File: config.mk
export PLATFORM = ihp-sg13g2
export DESIGN_NAME = adder_seq_multiword_flat
export DESIGN_NICKNAME = d
export VERILOG_FILES = /design/src/rtl/adder_seq_multiword_if.sv /design/src/rtl/adder_seq_multiword.sv /design/src/flat_wrapper.sv
export SDC_FILE = /design/constraint.sdc
export NUM_CORES = 1
export LEC_CHECK = 0
export BUFFER_PORTS_ARGS = -buffer_cell sg13g2_buf_2
export CAP_MARGIN = 20
export CORE_AREA = 24 24 156 172
export DETAILED_ROUTE_END_ITERATION = 12
export DIE_AREA = 0 0 180 196
export HOLD_SLACK_MARGIN = 0.15
export SYNTH_ARGS = -nofsm -noshare
export SYNTH_HDL_FRONTEND = slang
export SYNTH_SLANG_ARGS = --single-unit
File: constraint.sdc
create_clock -name clk -period 3 [get_ports clk]
set_clock_uncertainty 0.1 [all_clocks]
set_input_delay 0.45 -clock clk [delete_from_list [all_inputs] [get_ports clk]]
set_output_delay 0.45 -clock clk [all_outputs]
set_load 0.05 [all_outputs]
File: src/rtl/adder_seq_multiword_if.sv
// Request/response bundle for adder_seq_multiword: val/rdy request carrying operands,
// val/rdy response carrying the registered result. Optional `sub` under ADDER_SEQ_SUB_EN.
interface adder_seq_multiword_if #(
    parameter int unsigned W = 16
) ();
    logic         req_val;
    logic         req_rdy;
    logic [W-1:0] in0;
    logic [W-1:0] in1;
    logic         cin;
`ifdef ADDER_SEQ_SUB_EN
    logic         sub;
`endif
    logic         resp_val;
    logic         resp_rdy;
    logic [W-1:0] sum;
    logic         cout;

    modport master (
        output req_val,
        output in0,
        output in1,
        output cin,
`ifdef ADDER_SEQ_SUB_EN
        output sub,
`endif
        output resp_rdy,
        input  req_rdy,
        input  resp_val,
        input  sum,
        input  cout
    );

    modport slave (
        input  req_val,
        input  in0,
        input  in1,
        input  cin,
`ifdef ADDER_SEQ_SUB_EN
        input  sub,
`endif
        input  resp_rdy,
        output req_rdy,
        output resp_val,
        output sum,
        output cout
    );
endinterface

File: src/rtl/adder_seq_multiword.sv
// Wide adder built from one 4-bit ripple-carry slice reused over NSLICES cycles, LS nibble first.
// Define ADDER_SEQ_SUB_EN to add a `sub` request field (in0 - in1 via ~in1 and carry-in of 1).
module adder_seq_multiword #(
    parameter int unsigned NSLICES = 4
) (
    input logic                  clk,
    input logic                  rst_n,
    adder_seq_multiword_if.slave bus
);
    localparam int unsigned W  = 4 * NSLICES;
    localparam int unsigned CW = (NSLICES > 1) ? $clog2(NSLICES) : 1;

    localparam logic [CW-1:0] LastCnt = CW'(NSLICES - 1);
    localparam logic [CW-1:0] CntOne  = CW'(1);

    localparam logic [1:0] S_IDLE = 2'd0;
    localparam logic [1:0] S_CALC = 2'd1;
    localparam logic [1:0] S_DONE = 2'd2;

    logic [1:0]    r_state;
    logic [1:0]    w_state_next;
    logic [W-1:0]  r_a;
    logic [W-1:0]  r_b;
    logic [W-1:0]  r_sum;
    logic [CW-1:0] r_cnt;
    logic          r_carry;
    logic          r_cout;

    logic          w_accept;
    logic          w_last;
    logic [W-1:0]  w_b_in;
    logic          w_cin_in;
    logic [3:0]    w_a_nib;
    logic [3:0]    w_b_nib;
    logic [3:0]    w_slice_sum;
    logic [4:0]    w_c;

    assign w_accept = (r_state == S_IDLE) && bus.req_val;
    assign w_last   = (r_cnt == LastCnt);

`ifdef ADDER_SEQ_SUB_EN
    // Two's-complement subtract: invert B and inject a carry of 1, overriding cin.
    assign w_b_in   = bus.sub ? ~bus.in1 : bus.in1;
    assign w_cin_in = bus.sub ? 1'b1 : bus.cin;
`else
    assign w_b_in   = bus.in1;
    assign w_cin_in = bus.cin;
`endif

    // Single 4-bit ripple-carry slice selected by the nibble counter.
    assign w_a_nib = r_a[{r_cnt, 2'b00} +: 4];
    assign w_b_nib = r_b[{r_cnt, 2'b00} +: 4];
    assign w_c[0]  = r_carry;

    for (genvar i = 0; i < 4; i++) begin : g_fa
        assign w_slice_sum[i] = w_a_nib[i] ^ w_b_nib[i] ^ w_c[i];
        assign w_c[i+1]       = (w_a_nib[i] & w_b_nib[i]) | (w_c[i] & (w_a_nib[i] ^ w_b_nib[i]));
    end

    always_comb begin
        w_state_next = r_state;
        case (r_state)
            S_IDLE:  if (w_accept) w_state_next = S_CALC;
            S_CALC:  if (w_last) w_state_next = S_DONE;
            S_DONE:  if (bus.resp_rdy) w_state_next = S_IDLE;
            default: w_state_next = S_IDLE;
        endcase
    end

    always_ff @(posedge clk or negedge rst_n) begin
        if (!rst_n) begin
            r_state <= S_IDLE;
            r_a     <= '0;
            r_b     <= '0;
            r_sum   <= '0;
            r_cnt   <= '0;
            r_carry <= 1'b0;
            r_cout  <= 1'b0;
        end else begin
            r_state <= w_state_next;
            case (r_state)
                S_IDLE: begin
                    if (w_accept) begin
                        r_a     <= bus.in0;
                        r_b     <= w_b_in;
                        r_carry <= w_cin_in;
                        r_cnt   <= '0;
                        r_sum   <= '0;
                    end
                end
                S_CALC: begin
                    r_sum[{r_cnt, 2'b00} +: 4] <= w_slice_sum;
                    r_carry                    <= w_c[4];
                    // Counter parks on the last slice rather than wrapping.
                    if (w_last) begin
                        r_cout <= w_c[4];
                    end else begin
                        r_cnt <= r_cnt + CntOne;
                    end
                end
                default: ;
            endcase
        end
    end

    assign bus.req_rdy  = (r_state == S_IDLE);
    assign bus.resp_val = (r_state == S_DONE);
    assign bus.sum      = r_sum;
    assign bus.cout     = r_cout;
endmodule
File: src/flat_wrapper.sv
// flat-port wrapper written by rule: the top's interface ports become plain ports
module adder_seq_multiword_flat 
#(
    parameter int unsigned NSLICES = 4
)
  (clk, rst_n, bus_req_val, bus_in0, bus_in1, bus_cin, bus_resp_rdy, bus_req_rdy, bus_resp_val, bus_sum, bus_cout);
  adder_seq_multiword_if bus_i ();
  input logic clk;
  input logic rst_n;
  input wire logic [$bits(bus_i.req_val)-1:0] bus_req_val;
  input wire logic [$bits(bus_i.in0)-1:0] bus_in0;
  input wire logic [$bits(bus_i.in1)-1:0] bus_in1;
  input wire logic [$bits(bus_i.cin)-1:0] bus_cin;
  input wire logic [$bits(bus_i.resp_rdy)-1:0] bus_resp_rdy;
  output wire logic [$bits(bus_i.req_rdy)-1:0] bus_req_rdy;
  output wire logic [$bits(bus_i.resp_val)-1:0] bus_resp_val;
  output wire logic [$bits(bus_i.sum)-1:0] bus_sum;
  output wire logic [$bits(bus_i.cout)-1:0] bus_cout;
  assign bus_i.req_val = bus_req_val;
  assign bus_i.in0 = bus_in0;
  assign bus_i.in1 = bus_in1;
  assign bus_i.cin = bus_cin;
  assign bus_i.resp_rdy = bus_resp_rdy;
  assign bus_req_rdy = bus_i.req_rdy;
  assign bus_resp_val = bus_i.resp_val;
  assign bus_sum = bus_i.sum;
  assign bus_cout = bus_i.cout;
  adder_seq_multiword #(.NSLICES(NSLICES)) u_core (.clk(clk), .rst_n(rst_n), .bus(bus_i));
endmodule
### Yosys cells after proc, flatten, opt, wreduce, memory -nomap -nowiden

Index checks and enable logic that the tools add are counted.

| cells by class | value |
|---|---|
| add/sub/neg operators | 2 |
| equal/unequal tests | 7 |
| shift operators | 4 |
| muxes and demuxes | 12 |
| bitwise operators | 20 |
| reductions and logical operators | 8 |

Operator list:

| cell | count |
|---|---|
| $pmux W16 S2 | 1 |
| $shiftx A16 B5 Y4 | 2 |
| $bwmux W16 | 1 |
| $mux W16 | 1 |
| $shift A4 B6 Y16 const A | 1 |
| $shiftx A4 B6 Y16 | 1 |
| $mux W2 | 5 |
| $and A1 B1 Y1 | 8 |
| $xor A1 B1 Y1 | 8 |
| $neg A4 Y6 | 1 |
| $pmux W2 S3 | 1 |
| $reduce_and A2 Y1 | 3 |
| $reduce_and A3 Y1 | 2 |
| $eq A2 B2 Y1 const B | 2 |
| $ne A2 B1 Y1 const B | 2 |
| $ne A2 B2 Y1 const B | 2 |
| $or A1 B1 Y1 | 4 |
| $pmux W2 S2 | 1 |
| $add A2 B1 Y2 const B | 1 |
| $eq A2 B1 Y1 const B | 1 |
| $logic_not A2 Y1 | 1 |
| $pmux W1 S2 | 1 |
| $reduce_bool A2 Y1 | 1 |
| $logic_and A1 B1 Y1 | 1 |
| $mux W1 | 1 |

| word-level totals | value |
|---|---|
| register bits | 54 |
| word-level logic and storage cells | 60 |

### Longest topological paths before layout

Gate-level depths: netlist (run 1).

| depth | value |
|---|---|
| depth in word-level cells | 12 |
| gate-level depth with buffers | 7 |
| gate-level depth less buffers | 6 |

### Worst setup path after synthesis (run 1)

Ideal clock, no wire load.

| timing | value |
|---|---|
| path type | reg2reg |
| start point | register u_core.r_cnt[0] |
| end point | register u_core.r_sum[3], in the netlist u_core.bus.sum[3] |
| data arrival time | 1.235 ns |
| required time | 2.777 ns |
| setup slack | 1.542 ns |
| stages on the path, launching flop included | 8 |
| buffers on the path | 1 |
| clock period less this slack | 1.458 ns |
| cells stage by stage | dfrbpq_1 > buf_16 > mux4_1 > xnor2_1 > nor2_2 > a221oi_1 > and4_1 > o21ai_1 |

| between the ends | value |
|---|---|
| word-level cells in the longest chain between the ends | 12 |

Ends and longest elaborated chain:

| what | line | RTL |
|---|---|---|
| start, declared | adder_seq_multiword.sv:25 | `logic [CW-1:0] r_cnt;` |
| start signal, assigned | adder_seq_multiword.sv:98 | `r_cnt <= r_cnt + CntOne;` |
| $shiftx A16 B5 Y4, on equally long branches | adder_seq_multiword.sv:51, adder_seq_multiword.sv:52 |  |
| $xor A1 B1 Y1 | adder_seq_multiword.sv:56, adder_seq_multiword.sv:57 |  |
| $and A1 B1 Y1 | adder_seq_multiword.sv:57 | `assign w_c[i+1] = (w_a_nib[i] & w_b_nib[i]) \| (w_c[i] & (w_a_nib[i] ^ w_b_nib[i]));` |
| $or A1 B1 Y1 | adder_seq_multiword.sv:57 |  |
| $and A1 B1 Y1 | adder_seq_multiword.sv:57 |  |
| $or A1 B1 Y1 | adder_seq_multiword.sv:57 |  |
| $and A1 B1 Y1 | adder_seq_multiword.sv:57 |  |
| $or A1 B1 Y1 | adder_seq_multiword.sv:57 |  |
| $xor A1 B1 Y1 | adder_seq_multiword.sv:56 | `assign w_slice_sum[i] = w_a_nib[i] ^ w_b_nib[i] ^ w_c[i];` |
| $shiftx A4 B6 Y16 | adder_seq_multiword.sv:92 | `r_sum[{r_cnt, 2'b00} +: 4] <= w_slice_sum;` |
| $bwmux W16 * | adder_seq_multiword.sv:92 |  |
| $pmux W16 S2 * | adder_seq_multiword.sv:81 | `case (r_state)` |
| end signal, assigned by index | adder_seq_multiword.sv:92 |  |
| end, declared | adder_seq_multiword.sv:24 | `logic [W-1:0] r_sum;` |

Every way passes the cells marked *; elsewhere a longest branch is shown, timed or not.
A chain may end at the register's enable or synchronous reset.

### Final worst setup path (run 1)

Same ends and word-level chain as after synthesis.

==> implementation parameters, run 1 <==
Parameter                              Value

Status
  Outcome ... finished, final reports clean

Min path
  Worst hold-check path type ... reg -> reg

Die
  Io pins ... 56
  TAP cells ... 0
  Floorplan die area ... 35300 um^2
  Cell row count ... 38
  Height of the die ... 196 um
  X dimension of the die ... approximately 180 um
  Starting density of the core ... 24.5%
  Core region area ... 19000 um^2

Power
  Part of the power in combinational logic ... 41.6%
  Sw Share ... ~32%
  Sequential Power Share ... between 40% and 50%
  Largest voltage drop on the vdd net ... roughly 0.0043 V
  Leakage component of the power ... 877 nW
  Internal ... approximately 2.3 mW
  Total power consumption of the routed design ... 3.36 mW
  Proportion of power drawn by the clock network ... 11.7%
  Power density over the cells ... roughly 620 nW/um^2
  P_sw ... ~1.1 mW

Synthesis
  Largest family of logic cells by synthesized area ... multiplexers
  Share of the synthesized area in compound gates (AO/OA/AOI/OAI) ... 8.19%
  Post-synthesis net count ... 250
  Combined area of all synthesized cells ... roughly 4600 um^2
  Number of different library cells in the post-synthesis netlist ... 25
  Cell count after synthesis ... 213
  Syn_area_per_cell ... 21.8 um^2
  Register bit total from synthesis ... 54
  Parity-gate share of the synthesized area counting xor and xnor cells ... 2.19%
  Flip-flop cell with the highest count after synthesis ... dfrbpq_1
  Main area contributors after synthesis ... dfrbpq_1, mux2_1, mux4_1
  Most numerous cell in the Yosys netlist ... dfrbpq_1
  Area fraction of the dominant cell type after synthesis ... 56.9%
  Library cell with the largest summed area after synthesis ... dfrbpq_1
  Sequential fraction of the synthesis area ... 56.9%
  Most numerous cell types in the synthesized netlist ... dfrbpq_1, mux2_1, o21ai_1
  Count of yosys warnings during synthesis ... 1
  Multiplexer share of the synthesized area ... 19.0%
  Basic-gate share of the synthesized area counting and, or, nand and nor cells ... 10.3%

Route
  Routed wire length on Metal3 ... 4480 um
  Routed Metal4 length ... 39 um
  Total wirelength of the detailed-routed design ... 9230 um
  Antenna Violating Nets Remaining ... 0
  Wire per inst ... 32.1 um
  Routed Metal2 length ... 4710 um
  Average via count per standard cell ... 6.16
  Overall via count from detail_route ... 1775
  Detailed-routing iteration count for the pre-antenna-repair pass ... 4
  Detailed router's first-iteration violation count ... 50
  Count of unresolved DRC violations after routing ... 0

Clocking
  Clock transition at the registers of the reported paths ... 0.03 ns
  Clock H-tree levels ... 3
  Root Buffer ... buf_8
  Clock tree from TritonCTS ... built
  PostCTS Resize Cnt ... 0
  Worst-skew pair later-pin latency ... about 0.17 ns
  Post-CTS setup-driven buffer insertion count ... 0
  Number of buffers between clock root and the deepest sink ... 2
  Cts hold-fix bufs ... 0
  Total CTS buffers ... 9
  Total number of clock tree sinks ... 54

Worst setup path
  Crit path required time ... slightly below 3 ns
  Critical path launch point type ... flop
  Data arrival time of the critical path ... ~1.9 ns
  Path type of the worst setup path ... reg -> reg
  Max Fanout on Critical Path ... 6
  Worst Setup End Kind ... flop

GRT
  Antenna violations before repair ... 0
  Total track usage ... 3.57%
  Via count of the first global-routing pass ... 1968
  First-pass GRT wire length ... 13900 um
  Grt total ovfl ... 0
  Largest net degree at the start of global routing ... 9

STA
  Max-fanout violation count ... 0
  Post-route setup slack ... roughly 1.1 ns
  Final critical-path share of the clock period ... 63.3%
  Highest achievable clock rate ... 527 MHz
  Hold WS ... 0.188 ns
  Final Hold Fails ... 0
  Final Critical Period ... 1.90 ns
  Setup repair after global routing missed its margin ... no
  Pins over their slew limit ... 0
  Headroom to the max-slew limit ... a little under nine tenths
  Setup TNS Final ... 0 ns
  Slew @ Worst Pin ... 0.366 ns
  Count of final setup violators ... 0

Final layout
  Fraction of final layout cells with drive strength greater than 1 ... between 20 and 25%
  Final design area excluding fillers ... 5390 um^2
  Post-route non-filler standard cell count ... ~290
  Area growth from synthesis to layout ... 16.0%
  Antenna cells ... 0
  Total of fill cells in the finished design ... 1261
  Nets ... about 330
  Utilization of the core after routing ... 28.4%

Job
  Max Cap Violations ... 0

Placement
  Weighted congestion reported at the end of routability-driven placement ... 0.517
  Post-Place Worst Slack ... approximately 1.1 ns
  Placed Cells incl. Taps ... around 280
  Total half-perimeter wirelength after legalization and detailed placement ... 7630 um
  Post-placement cell area ... between 5000 and 6000 um^2
  Port Buffers ... 55
state kept, by name, indices dropped and copies added (netlist names):
name             count
u_core.bus.cout      1
u_core.r_a          16
u_core.r_carry       1
u_core.r_state       2
u_core.r_b          16
u_core.bus.sum      16
u_core.r_cnt         2
cell families (layout without fill, tap and decap cells):
| logic type | count (synthesis) | in the layout |
|---|---|---|
| multiplexers | 40 | 40 |
| XOR/XNOR | 7 | 7 |
| flip-flops | 54 | 54 |
| AO/OA/AOI/OAI | 40 | 40 |
| buffers and inverters | 17 | 92 |
| AND/OR/NAND/NOR | 55 | 55 |
power by group through the flow:
stage               clock network, mW  registers [mW]  logic (mW)
floorplan                           0            1.61        1.05
global placement                    0            1.58        1.37
detailed placement                  0            1.58        1.40
CTS                             0.402            1.57        1.41
global route                    0.425            1.60        1.54
finish                          0.392            1.57        1.40
routing by layer:
metal,vias up,GRT usage (%),part of all wire (%)
Metal5,-,0,0
Metal4,0,0,0.42
Metal3,12,6.19,49
Metal2,796,8.29,51
Metal1,967,-,-
critical path, stage by stage, from the launching register on:
cell	delay (ns)
dfrbpq_1	0.25
buf_1	0.29
mux4_1	0.36
xnor2_1	0.23
nor2_2	0.10
a221oi_1	0.16
and4_1	0.22
o21ai_1	0.07
cell usage in the layout, fill, tap and decap left out:
cell and instances:
buf_1 21, buf_2 55, nor2_1 13, nand2b_1 7, nand3b_1 2, and4_1 1
inv_1 7, and2_1 2, xnor2_1 4, nand3_1 17, mux4_1 8, buf_8 9
and3_1 1, xor2_1 3, a22oi_1 3, dfrbpq_1 54, mux2_1 32, or2_1 1
nor2b_1 1, o21ai_1 24, nand2_1 9, a21o_1 2, a21oi_1 10, nor2_2 1
a221oi_1 1
layout make-up:
class	count	area, um^2	area share, %
Clock buffer	9	212	3.94
Clock inverter	2	10.9	0.202
Inverter	5	27.2	0.505
Multi-Input combinational cell	142	1850	34.2
Sequential cell	54	2650	49.1
Timing Repair Buffer	76	651	12.1
final timing paths:
| kind | start | to | slack, ns | cells past startpoint |
|---|---|---|---|---|
| worst max-delay path | u_core.r_cnt[0]$_DFFE_PN0P_ | u_core.bus.sum[3]$_DFFE_PN0P_ | 1.10 | 7 |
| worst min-delay path | u_core.bus.sum[4]$_DFFE_PN0P_ | u_core.bus.sum[4]$_DFFE_PN0P_ | 0.19 | 2 |
| max in group asynchronous | rst_n | u_core.bus.sum[9]$_DFFE_PN0P_ | 1.67 | 4 |
| worst max register to register | u_core.r_cnt[0]$_DFFE_PN0P_ | u_core.bus.sum[3]$_DFFE_PN0P_ | 1.10 | 7 |
| worst min register to register | u_core.bus.sum[4]$_DFFE_PN0P_ | u_core.bus.sum[4]$_DFFE_PN0P_ | 0.19 | 2 |
| min in group asynchronous | rst_n | u_core.r_carry$_DFFE_PN0P_ | 0.40 | 1 |
(Power assumes the default switching activity.)
==> run 2, diff against run 1 <==
--- a/config.mk
+++ b/config.mk
@@ -5,11 +5,12 @@
 export SDC_FILE = /design/constraint.sdc
 export NUM_CORES = 1
 export LEC_CHECK = 0
+export ABC_AREA = 1
 export BUFFER_PORTS_ARGS = -buffer_cell sg13g2_buf_2
 export CAP_MARGIN = 20
-export CORE_AREA = 24 24 156 172
+export CORE_AREA = 24 24 155 171
 export DETAILED_ROUTE_END_ITERATION = 12
-export DIE_AREA = 0 0 180 196
+export DIE_AREA = 0 0 179 195
 export HOLD_SLACK_MARGIN = 0.15
 export SYNTH_ARGS = -nofsm -noshare
 export SYNTH_HDL_FRONTEND = slang
==> constraint.sdc (replaced) <==
create_clock -name clk -period 1.8 [get_ports clk]
set_clock_uncertainty 0.1 [all_clocks]
set_input_delay 0.27 -clock clk [delete_from_list [all_inputs] [get_ports clk]]
set_output_delay 0.27 -clock clk [all_outputs]
set_load 0.05 [all_outputs]
==> run 2 against run 1 <==
Worst setup slack got worse by 0.92 ns. Highest routed layer unchanged. Worst hold slack got worse by 0.013 ns. Largest cell class unchanged. Clock-buffer cell count did not move. Critical path depth rose by 4. Sequential share of layout area rose by 0.65 points. Maximum frequency rose by 17%. Power rose by 59%. Utilization fell by 0.064 points. Combinational power rose by 51%. Register-to-register slack got worse by 0.92 ns.
==> implementation parameters, run 2 <==
Parameter                              Value

Power
  Internal ... 3.55 mW (+56%)
  Part of the power in combinational logic ... 39.4% (-2.2 points)
  Total power consumption of the routed design ... 5.35 mW (+59%)
  Leakage component of the power ... 861 nW (-1.8%)
  P_sw ... 1.80 mW (+65%)
  Power density over the cells ... 1010 nW/um^2 (+61%)
  Sequential Power Share ... 48.5% (+1.8 points)
  Sw Share ... 33.6% (+1.2 points)
  Proportion of power drawn by the clock network ... 12.1% (+0.4 points)
  Largest voltage drop on the vdd net ... 0.0524 V (+1100%)

STA
  Final critical-path share of the clock period ... 89.8% (+27 points)
  Setup repair after global routing missed its margin ... no
  Headroom to the max-slew limit ... 85.5% (about the same)
  Slew @ Worst Pin ... 0.364 ns (-0.00160 ns)
  Highest achievable clock rate ... 619 MHz (+17%)
  Count of final setup violators ... 0 (unchanged)
  Final Hold Fails ... 0 (unchanged)
  Setup TNS Final ... 0 ns (unchanged)
  Final Critical Period ... 1.62 ns (-0.282 ns)
  Pins over their slew limit ... 0 (unchanged)
  Max-fanout violation count ... 0 (unchanged)

Worst setup path
  Critical path launch point type ... flop
  Largest stage delay, worst path ... 0.32 ns (-0.04 ns)
  Critical path, cell by cell ... buf_1 -> nand3_1 -> nand3_1 -> xor2_1 -> nand2_2 -> nand2_2 -> nand2_2 -> nand2_2 -> xor2_1 -> nand2_1 -> nand2_1
  Depth of the most critical reg-to-reg path ... 11 (+4)
  Startpoint of the worst-slack reg-to-reg timing path ... u_core.r_cnt[1]$_DFFE_PN0P_
  Crit path required time ... 1.75 ns (-1.20 ns)
  Path type of the worst setup path ... reg -> reg
  Worst r2r dst ... u_core.bus.sum[7]$_DFFE_PN0P_
  Max Fanout on Critical Path ... 8 (+2)
  Slowest cell on the critical path ... dfrbpq_1
  CP bufs+invs ... 1 (unchanged)
  Top cell by count, worst path ... nand2_2
  Worst Setup End Kind ... flop
  Number of gates on the worst path with buffers counted ... 11 (+4)
  Top cell family by delay on the critical path ... simple AND/OR/NAND/NOR gates
  Data arrival time of the critical path ... 1.57 ns (-0.28 ns)
  Internal reg-to-reg setup slack ... 0.18 ns (-0.92 ns)

Final layout
  Final design area excluding fillers ... 5320 um^2 (-1.3%)
  Most used cells in the layout excluding fill and tap cells ... buf_2, dfrbpq_1, nand2_1, nor2_1, mux2_1
  Fraction of final layout cells with drive strength greater than 1 ... 23.1% (+0.53 points)
  Total of fill cells in the finished design ... 1283 (+1.7%)
  Most common cell after layout, fill and taps aside ... buf_2
  Area growth from synthesis to layout ... 15.8%
  Nets ... 366 (+13%)
  Utilization of the core after routing ... 28.4% (-0.064 points)
  Antenna cells ... 0 (unchanged)
  Post-route non-filler standard cell count ... 329 (+14%)

Clocking
  PostCTS Resize Cnt ... 0 (unchanged)
  Clock H-tree levels ... 3 (unchanged)
  Total number of clock tree sinks ... 54 (unchanged)
  Total CTS buffers ... 9 (unchanged)
  Worst-skew pair later-pin latency ... 0.17 ns (about the same)
  Clock tree from TritonCTS ... built
  Number of buffers between clock root and the deepest sink ... 2 (unchanged)
  Root Buffer ... buf_8
  Cts hold-fix bufs ... 0 (unchanged)
  Clock transition at the registers of the reported paths ... 0.03 ns (about the same)
  Post-CTS setup-driven buffer insertion count ... 0 (unchanged)

Synthesis
  Main area contributors after synthesis ... dfrbpq_1, mux2_1, nand2_1
  Number of different library cells in the post-synthesis netlist ... 25 (unchanged)
  Flip-flop cell with the highest count after synthesis ... dfrbpq_1
  Count of yosys warnings during synthesis ... 1 (unchanged)
  Combined area of all synthesized cells ... 4600 um^2 (-1.1%)
  Register bit total from synthesis ... 54 (unchanged)
  Sequential fraction of the synthesis area ... 57.6% (+0.65 points)
  Syn_area_per_cell ... 18.4 um^2 (-16%)
  Area fraction of the dominant cell type after synthesis ... 57.6% (+0.65 points)
  Most numerous cell in the Yosys netlist ... dfrbpq_1
  Library cell with the largest summed area after synthesis ... dfrbpq_1
  Cell count after synthesis ... 250 (+17%)
  Post-synthesis net count ... 287 (+15%)
  Most numerous cell types in the synthesized netlist ... dfrbpq_1, nand2_1, nor2_1

GRT
  Largest net degree at the start of global routing ... 9 (unchanged)
  Grt total ovfl ... 0 (unchanged)
  Via count of the first global-routing pass ... 2057 (+4.5%)
  Total track usage ... 3.73% (+0.16 points)
  Antenna violations before repair ... 0 (unchanged)
  First-pass GRT wire length ... 14100 um (+1.4%)

Placement
  Placed Cells incl. Taps ... 318 (+15%)
  Post-placement cell area ... 5100 um^2 (-1.4%)
  Weighted congestion reported at the end of routability-driven placement ... 0.487 (-5.8%)
  Port Buffers ... 55 (unchanged)
  Total half-perimeter wirelength after legalization and detailed placement ... 7810 um (+2.3%)

Route
  Routed Metal4 length ... 104 um (+170%)
  Total wirelength of the detailed-routed design ... 9380 um (+1.6%)
  Antenna Violating Nets Remaining ... 0 (unchanged)
  Count of unresolved DRC violations after routing ... 0 (unchanged)
  Routed wire length on Metal3 ... 4050 um (-9.7%)
  Detailed-routing iteration count for the pre-antenna-repair pass ... 4 (unchanged)
  Overall via count from detail_route ... 1918 (+8.1%)
  Detailed router's first-iteration violation count ... 93 (+86%)
  Average via count per standard cell ... 5.83 (-5.4%)
  Wire per inst ... 28.5 um (-11%)
  Routed Metal2 length ... 5230 um (+11%)

Job
  Max Cap Violations ... 0 (unchanged)

Die
  Floorplan die area ... 34900 um^2 (-1.1%)
  Cell row count ... 38 (unchanged)
  Io pins ... 56 (unchanged)
  X dimension of the die ... 179 um (-0.56%)
  Height of the die ... 195 um (-0.51%)
  Core region area ... 18800 um^2 (-1.1%)
  TAP cells ... 0 (unchanged)
  Starting density of the core ... 24.5% (about the same)

Min path
  Hold path start ... bus_in0[12]
  Hold Path Stages ... 3 (+1)
  Worst hold-check path type ... in -> reg
  Endpoint with the worst hold slack ... u_core.r_a[12]$_DFFE_PN0P_

Status
  Outcome ... finished, final reports clean
run 2: cell count changes after synthesis, sizes merged, moves of 8 or more:
cell   previous run  this run
mux4              8         0
nand2             9        49
nor2             14        25
inv               5        23
nand3            17         8
mux2             32        23
run 2: power by group through the flow:
stage / Sequential [mW] / Combinational (mW) / Clock (mW)
floorplan: 2.74 / 1.47 / 0
global placement: 2.61 / 2.07 / 0
detailed placement: 2.62 / 2.11 / 0
CTS: 2.61 / 2.12 / 0.666
global route: 2.65 / 2.34 / 0.705
finish: 2.60 / 2.11 / 0.647
run 2: worst reg2reg max path, delay by kind of cell, from the launching register on:
kind,cells,stage delay (ns)
buffers and inverters,1,0.19
and+or+nand+nor,8,0.54
xor gates and xnor gates,2,0.35
DFF,1,0.32
run 2: layout make-up:
cell class	instances	area [um^2]	area share [%]
clock buffers	9	212	3.99
inverters	23	145	2.73
flip-flops and latches	54	2650	49.7
multi-input cells	165	1650	31.1
repair buffers	76	653	12.3
clock inverters	2	10.9	0.205
run 2: cell families (layout without fill, tap and decap cells):
family / Yosys count / in the layout / share of synthesized area (%)
simple gates: 97 / 97 / 16.8
flops: 54 / 54 / 57.6
compound gates: 38 / 38 / 7.90
buf+inv: 31 / 110 / 6.44
mux: 23 / 23 / 9.08
xor+xnor: 7 / 7 / 2.21
run 2: layer usage:
layer | global-route usage [%] | share of wire, % | vias up
Metal2 | 9.33 | 56 | 872
Metal3 | 5.90 | 43 | 23
Metal1 | - | - | 1023
Metal5 | 0 | 0 | -
Metal4 | 0 | 1.1 | 0
run 2: metrics by stage:
stage,hold slack (ns),worst slack (ns)
after CTS,0.166,0.185
after global routing,0.158,0.0386
after global placement,0.180,0.280
final,0.175,0.183
after detailed placement,0.182,0.206
after floorplan,0.169,0.427
run 2: worst max path at each step:
stage | startpoint | endpoint | slack [ns]
floorplan | u_core.r_cnt[1]$_DFFE_PN0P_ | u_core.bus.sum[15]$_DFFE_PN0P_ | 0.43
detailed placement | u_core.r_cnt[1]$_DFFE_PN0P_ | u_core.bus.sum[7]$_DFFE_PN0P_ | 0.21
global placement | u_core.r_cnt[1]$_DFFE_PN0P_ | u_core.bus.sum[15]$_DFFE_PN0P_ | 0.28
finish | u_core.r_cnt[1]$_DFFE_PN0P_ | u_core.bus.sum[7]$_DFFE_PN0P_ | 0.18
CTS | u_core.r_cnt[1]$_DFFE_PN0P_ | u_core.bus.sum[7]$_DFFE_PN0P_ | 0.18
global route | u_core.r_cnt[1]$_DFFE_PN0P_ | u_core.bus.sum[3]$_DFFE_PN0P_ | 0.04
==> run 3, diff against run 2 <==
--- a/config.mk
+++ b/config.mk
@@ -6,11 +6,11 @@
 export NUM_CORES = 1
 export LEC_CHECK = 0
 export ABC_AREA = 1
-export BUFFER_PORTS_ARGS = -buffer_cell sg13g2_buf_2
 export CAP_MARGIN = 20
 export CORE_AREA = 24 24 155 171
 export DETAILED_ROUTE_END_ITERATION = 12
 export DIE_AREA = 0 0 179 195
+export DONT_BUFFER_PORTS = 1
 export HOLD_SLACK_MARGIN = 0.15
 export SYNTH_ARGS = -nofsm -noshare
 export SYNTH_HDL_FRONTEND = slang
==> run 3 against run 2 <==
Die area stayed put. Largest power group unchanged. Non-clock buffer count is 23 lower. Sequential power is 8.8% higher. Routed wire length is 1.3% higher. Final cell count is 7.0% lower.
==> implementation parameters, run 3 (synthesis results as in run 2) <==
Parameter                              Value

Status
  Outcome ... finished, final reports clean

Final layout
  Nets ... 343 (-6.3%)
  Final design area excluding fillers ... 5370 um^2 (+0.99%)
  Most used cells in the layout excluding fill and tap cells ... dfrbpq_1, nand2_1, dlygate4sd3_1, nor2_1, mux2_1
  Fraction of final layout cells with drive strength greater than 1 ... 7.19% (-16 points)
  Most common cell after layout, fill and taps aside ... dfrbpq_1
  Area growth from synthesis to layout ... 16.9%
  Antenna cells ... 0 (unchanged)
  Total of fill cells in the finished design ... 1259 (-1.9%)

GRT
  First-pass GRT wire length ... 13900 um (-1.5%)
  Antenna violations before repair ... 0 (unchanged)
  Largest net degree at the start of global routing ... 29 (+20)
  Grt total ovfl ... 0 (unchanged)
  Via count of the first global-routing pass ... 1860 (-9.6%)
  Total track usage ... 3.69% (-0.039 points)

Placement
  Total half-perimeter wirelength after legalization and detailed placement ... 7300 um (-6.5%)
  Post-placement cell area ... 4520 um^2 (-11%)
  Port Buffers ... 0 (-100%)
  Weighted congestion reported at the end of routability-driven placement ... 0.489 (+0.43%)

Power
  Power density over the cells ... 979 nW/um^2 (-2.6%)
  Largest voltage drop on the vdd net ... 0.00928 V (-82%)
  Leakage component of the power ... 867 nW (+0.64%)

Die
  Floorplan die area ... 34900 um^2 (unchanged)
  TAP cells ... 0 (unchanged)
  Cell row count ... 38 (unchanged)
  Starting density of the core ... 24.5% (unchanged)
  Core region area ... 18800 um^2 (unchanged)
  X dimension of the die ... 179 um (unchanged)
  Height of the die ... 195 um (unchanged)
  Io pins ... 56 (unchanged)

Route
  Detailed router's first-iteration violation count ... 86 (-7.5%)
  Total wirelength of the detailed-routed design ... 9500 um (+1.3%)
  Overall via count from detail_route ... 1833 (-4.4%)
  Count of unresolved DRC violations after routing ... 0 (unchanged)
  Wire per inst ... 31.0 um (+8.9%)
  Detailed-routing iteration count for the pre-antenna-repair pass ... 4 (unchanged)
  Antenna Violating Nets Remaining ... 0 (unchanged)
  Average via count per standard cell ... 5.99 (+2.8%)

Worst setup path
  Data arrival time of the critical path ... 1.58 ns (about the same)
  Max Fanout on Critical Path ... 8 (unchanged)
  Worst Setup End Kind ... flop
  Depth of the most critical reg-to-reg path ... 12 (+1)
  Crit path required time ... 1.76 ns (about the same)
  Internal reg-to-reg setup slack ... 0.18 ns (about the same)
  Path type of the worst setup path ... reg -> reg
  Critical path launch point type ... flop

STA
  Count of final setup violators ... 0 (unchanged)
  Headroom to the max-slew limit ... 79.9% (-5.6 points)
  Final critical-path share of the clock period ... 90.0% (+0.18 points)
  Pins over their slew limit ... 0 (unchanged)
  Highest achievable clock rate ... 617 MHz (-0.20%)
  Max-fanout violation count ... 0 (unchanged)
  Final Critical Period ... 1.62 ns (+0.00323 ns)
  Setup repair after global routing missed its margin ... no
  Slew @ Worst Pin ... 0.504 ns (+0.140 ns)
  Setup TNS Final ... 0 ns (unchanged)
  Final Hold Fails ... 0 (unchanged)

Clocking
  Clock tree from TritonCTS ... built
  Clock H-tree levels ... 3 (unchanged)
  Root Buffer ... buf_8
  Number of buffers between clock root and the deepest sink ... 2 (unchanged)
  Worst-skew pair later-pin latency ... 0.17 ns (about the same)
  Total number of clock tree sinks ... 54 (unchanged)
  Clock transition at the registers of the reported paths ... 0.03 ns (about the same)
  Total CTS buffers ... 9 (unchanged)
  PostCTS Resize Cnt ... 0 (unchanged)

Min path
  Hold Path Stages ... 4 (+1)
  Worst hold-check path type ... in -> reg

Job
  Max Cap Violations ... 0 (unchanged)
## run 3: repair_timing
item	CTS	global route
endpoints found under the hold margin	59	0
hold buffers	35	0
setup buffers	0	0
## run 3: critical path, stage by stage, from the launching register on
cell	delay (ns)
dfrbpq_1	0.27
buf_1	0.19
nand2b_1	0.09
nand3_1	0.06
nand3_1	0.12
xor2_1	0.16
nand2_2	0.08
nand2_2	0.05
nand2_2	0.05
nand2_2	0.04
xor2_1	0.17
nand2_1	0.08
nand2_1	0.04
## run 3: final cells by class
class / count / area (um^2) / area share, %
inverters: 23 / 145 / 2.70
multi-input cells: 165 / 1650 / 30.8
clock buffers: 9 / 212 / 3.95
clock inverters: 2 / 10.9 / 0.203
flip-flops and latches: 54 / 2650 / 49.2
repair buffers: 53 / 706 / 13.1
## run 3: power breakdown
part           total, mW  internal (mW)  switching (mW)
combinational       1.78          0.731            1.05
sequential          2.83           2.39           0.438
clock              0.649          0.371           0.277
## run 3: metrics by stage
stage	setup WS, ns	cells	total power, mW	util [%]	hold slack [ns]
after floorplan	0.427	250	4.22	-	0.169
after global placement	0.240	252	4.54	24.1	0.192
after detailed placement	0.192	252	4.59	24.1	0.199
after CTS	0.179	298	5.31	28.3	0.185
after global routing	0.0219	306	5.60	28.7	0.200
final	0.180	306	5.26	28.7	0.192
## run 3: path summary, 6_finish.rpt
| check | from | end |
|---|---|---|
| worst max-delay path | u_core.r_cnt[0]$_DFFE_PN0P_ | u_core.bus.sum[15]$_DFFE_PN0P_ |
| worst min-delay path | bus_cin | u_core.r_carry$_DFFE_PN0P_ |
| worst max register to register | u_core.r_cnt[0]$_DFFE_PN0P_ | u_core.bus.sum[15]$_DFFE_PN0P_ |
| worst min register to register | u_core.r_b[12]$_DFFE_PN0P_ | u_core.r_b[12]$_DFFE_PN0P_ |
| max in group asynchronous | rst_n | u_core.r_a[1]$_DFFE_PN0P_ |
| min in group asynchronous | rst_n | u_core.r_cnt[0]$_DFFE_PN0P_ |
## run 3: per-layer routing
layer / track usage, % / share of wire [%] / wire length [um] / vias up
Metal1: - / - / - / 982
Metal2: 9.29 / 54 / 5140 / 824
Metal3: 5.79 / 43 / 4120 / 27
Metal4: 0 / 2.6 / 244 / 0
Metal5: 0 / 0 / 0 / -
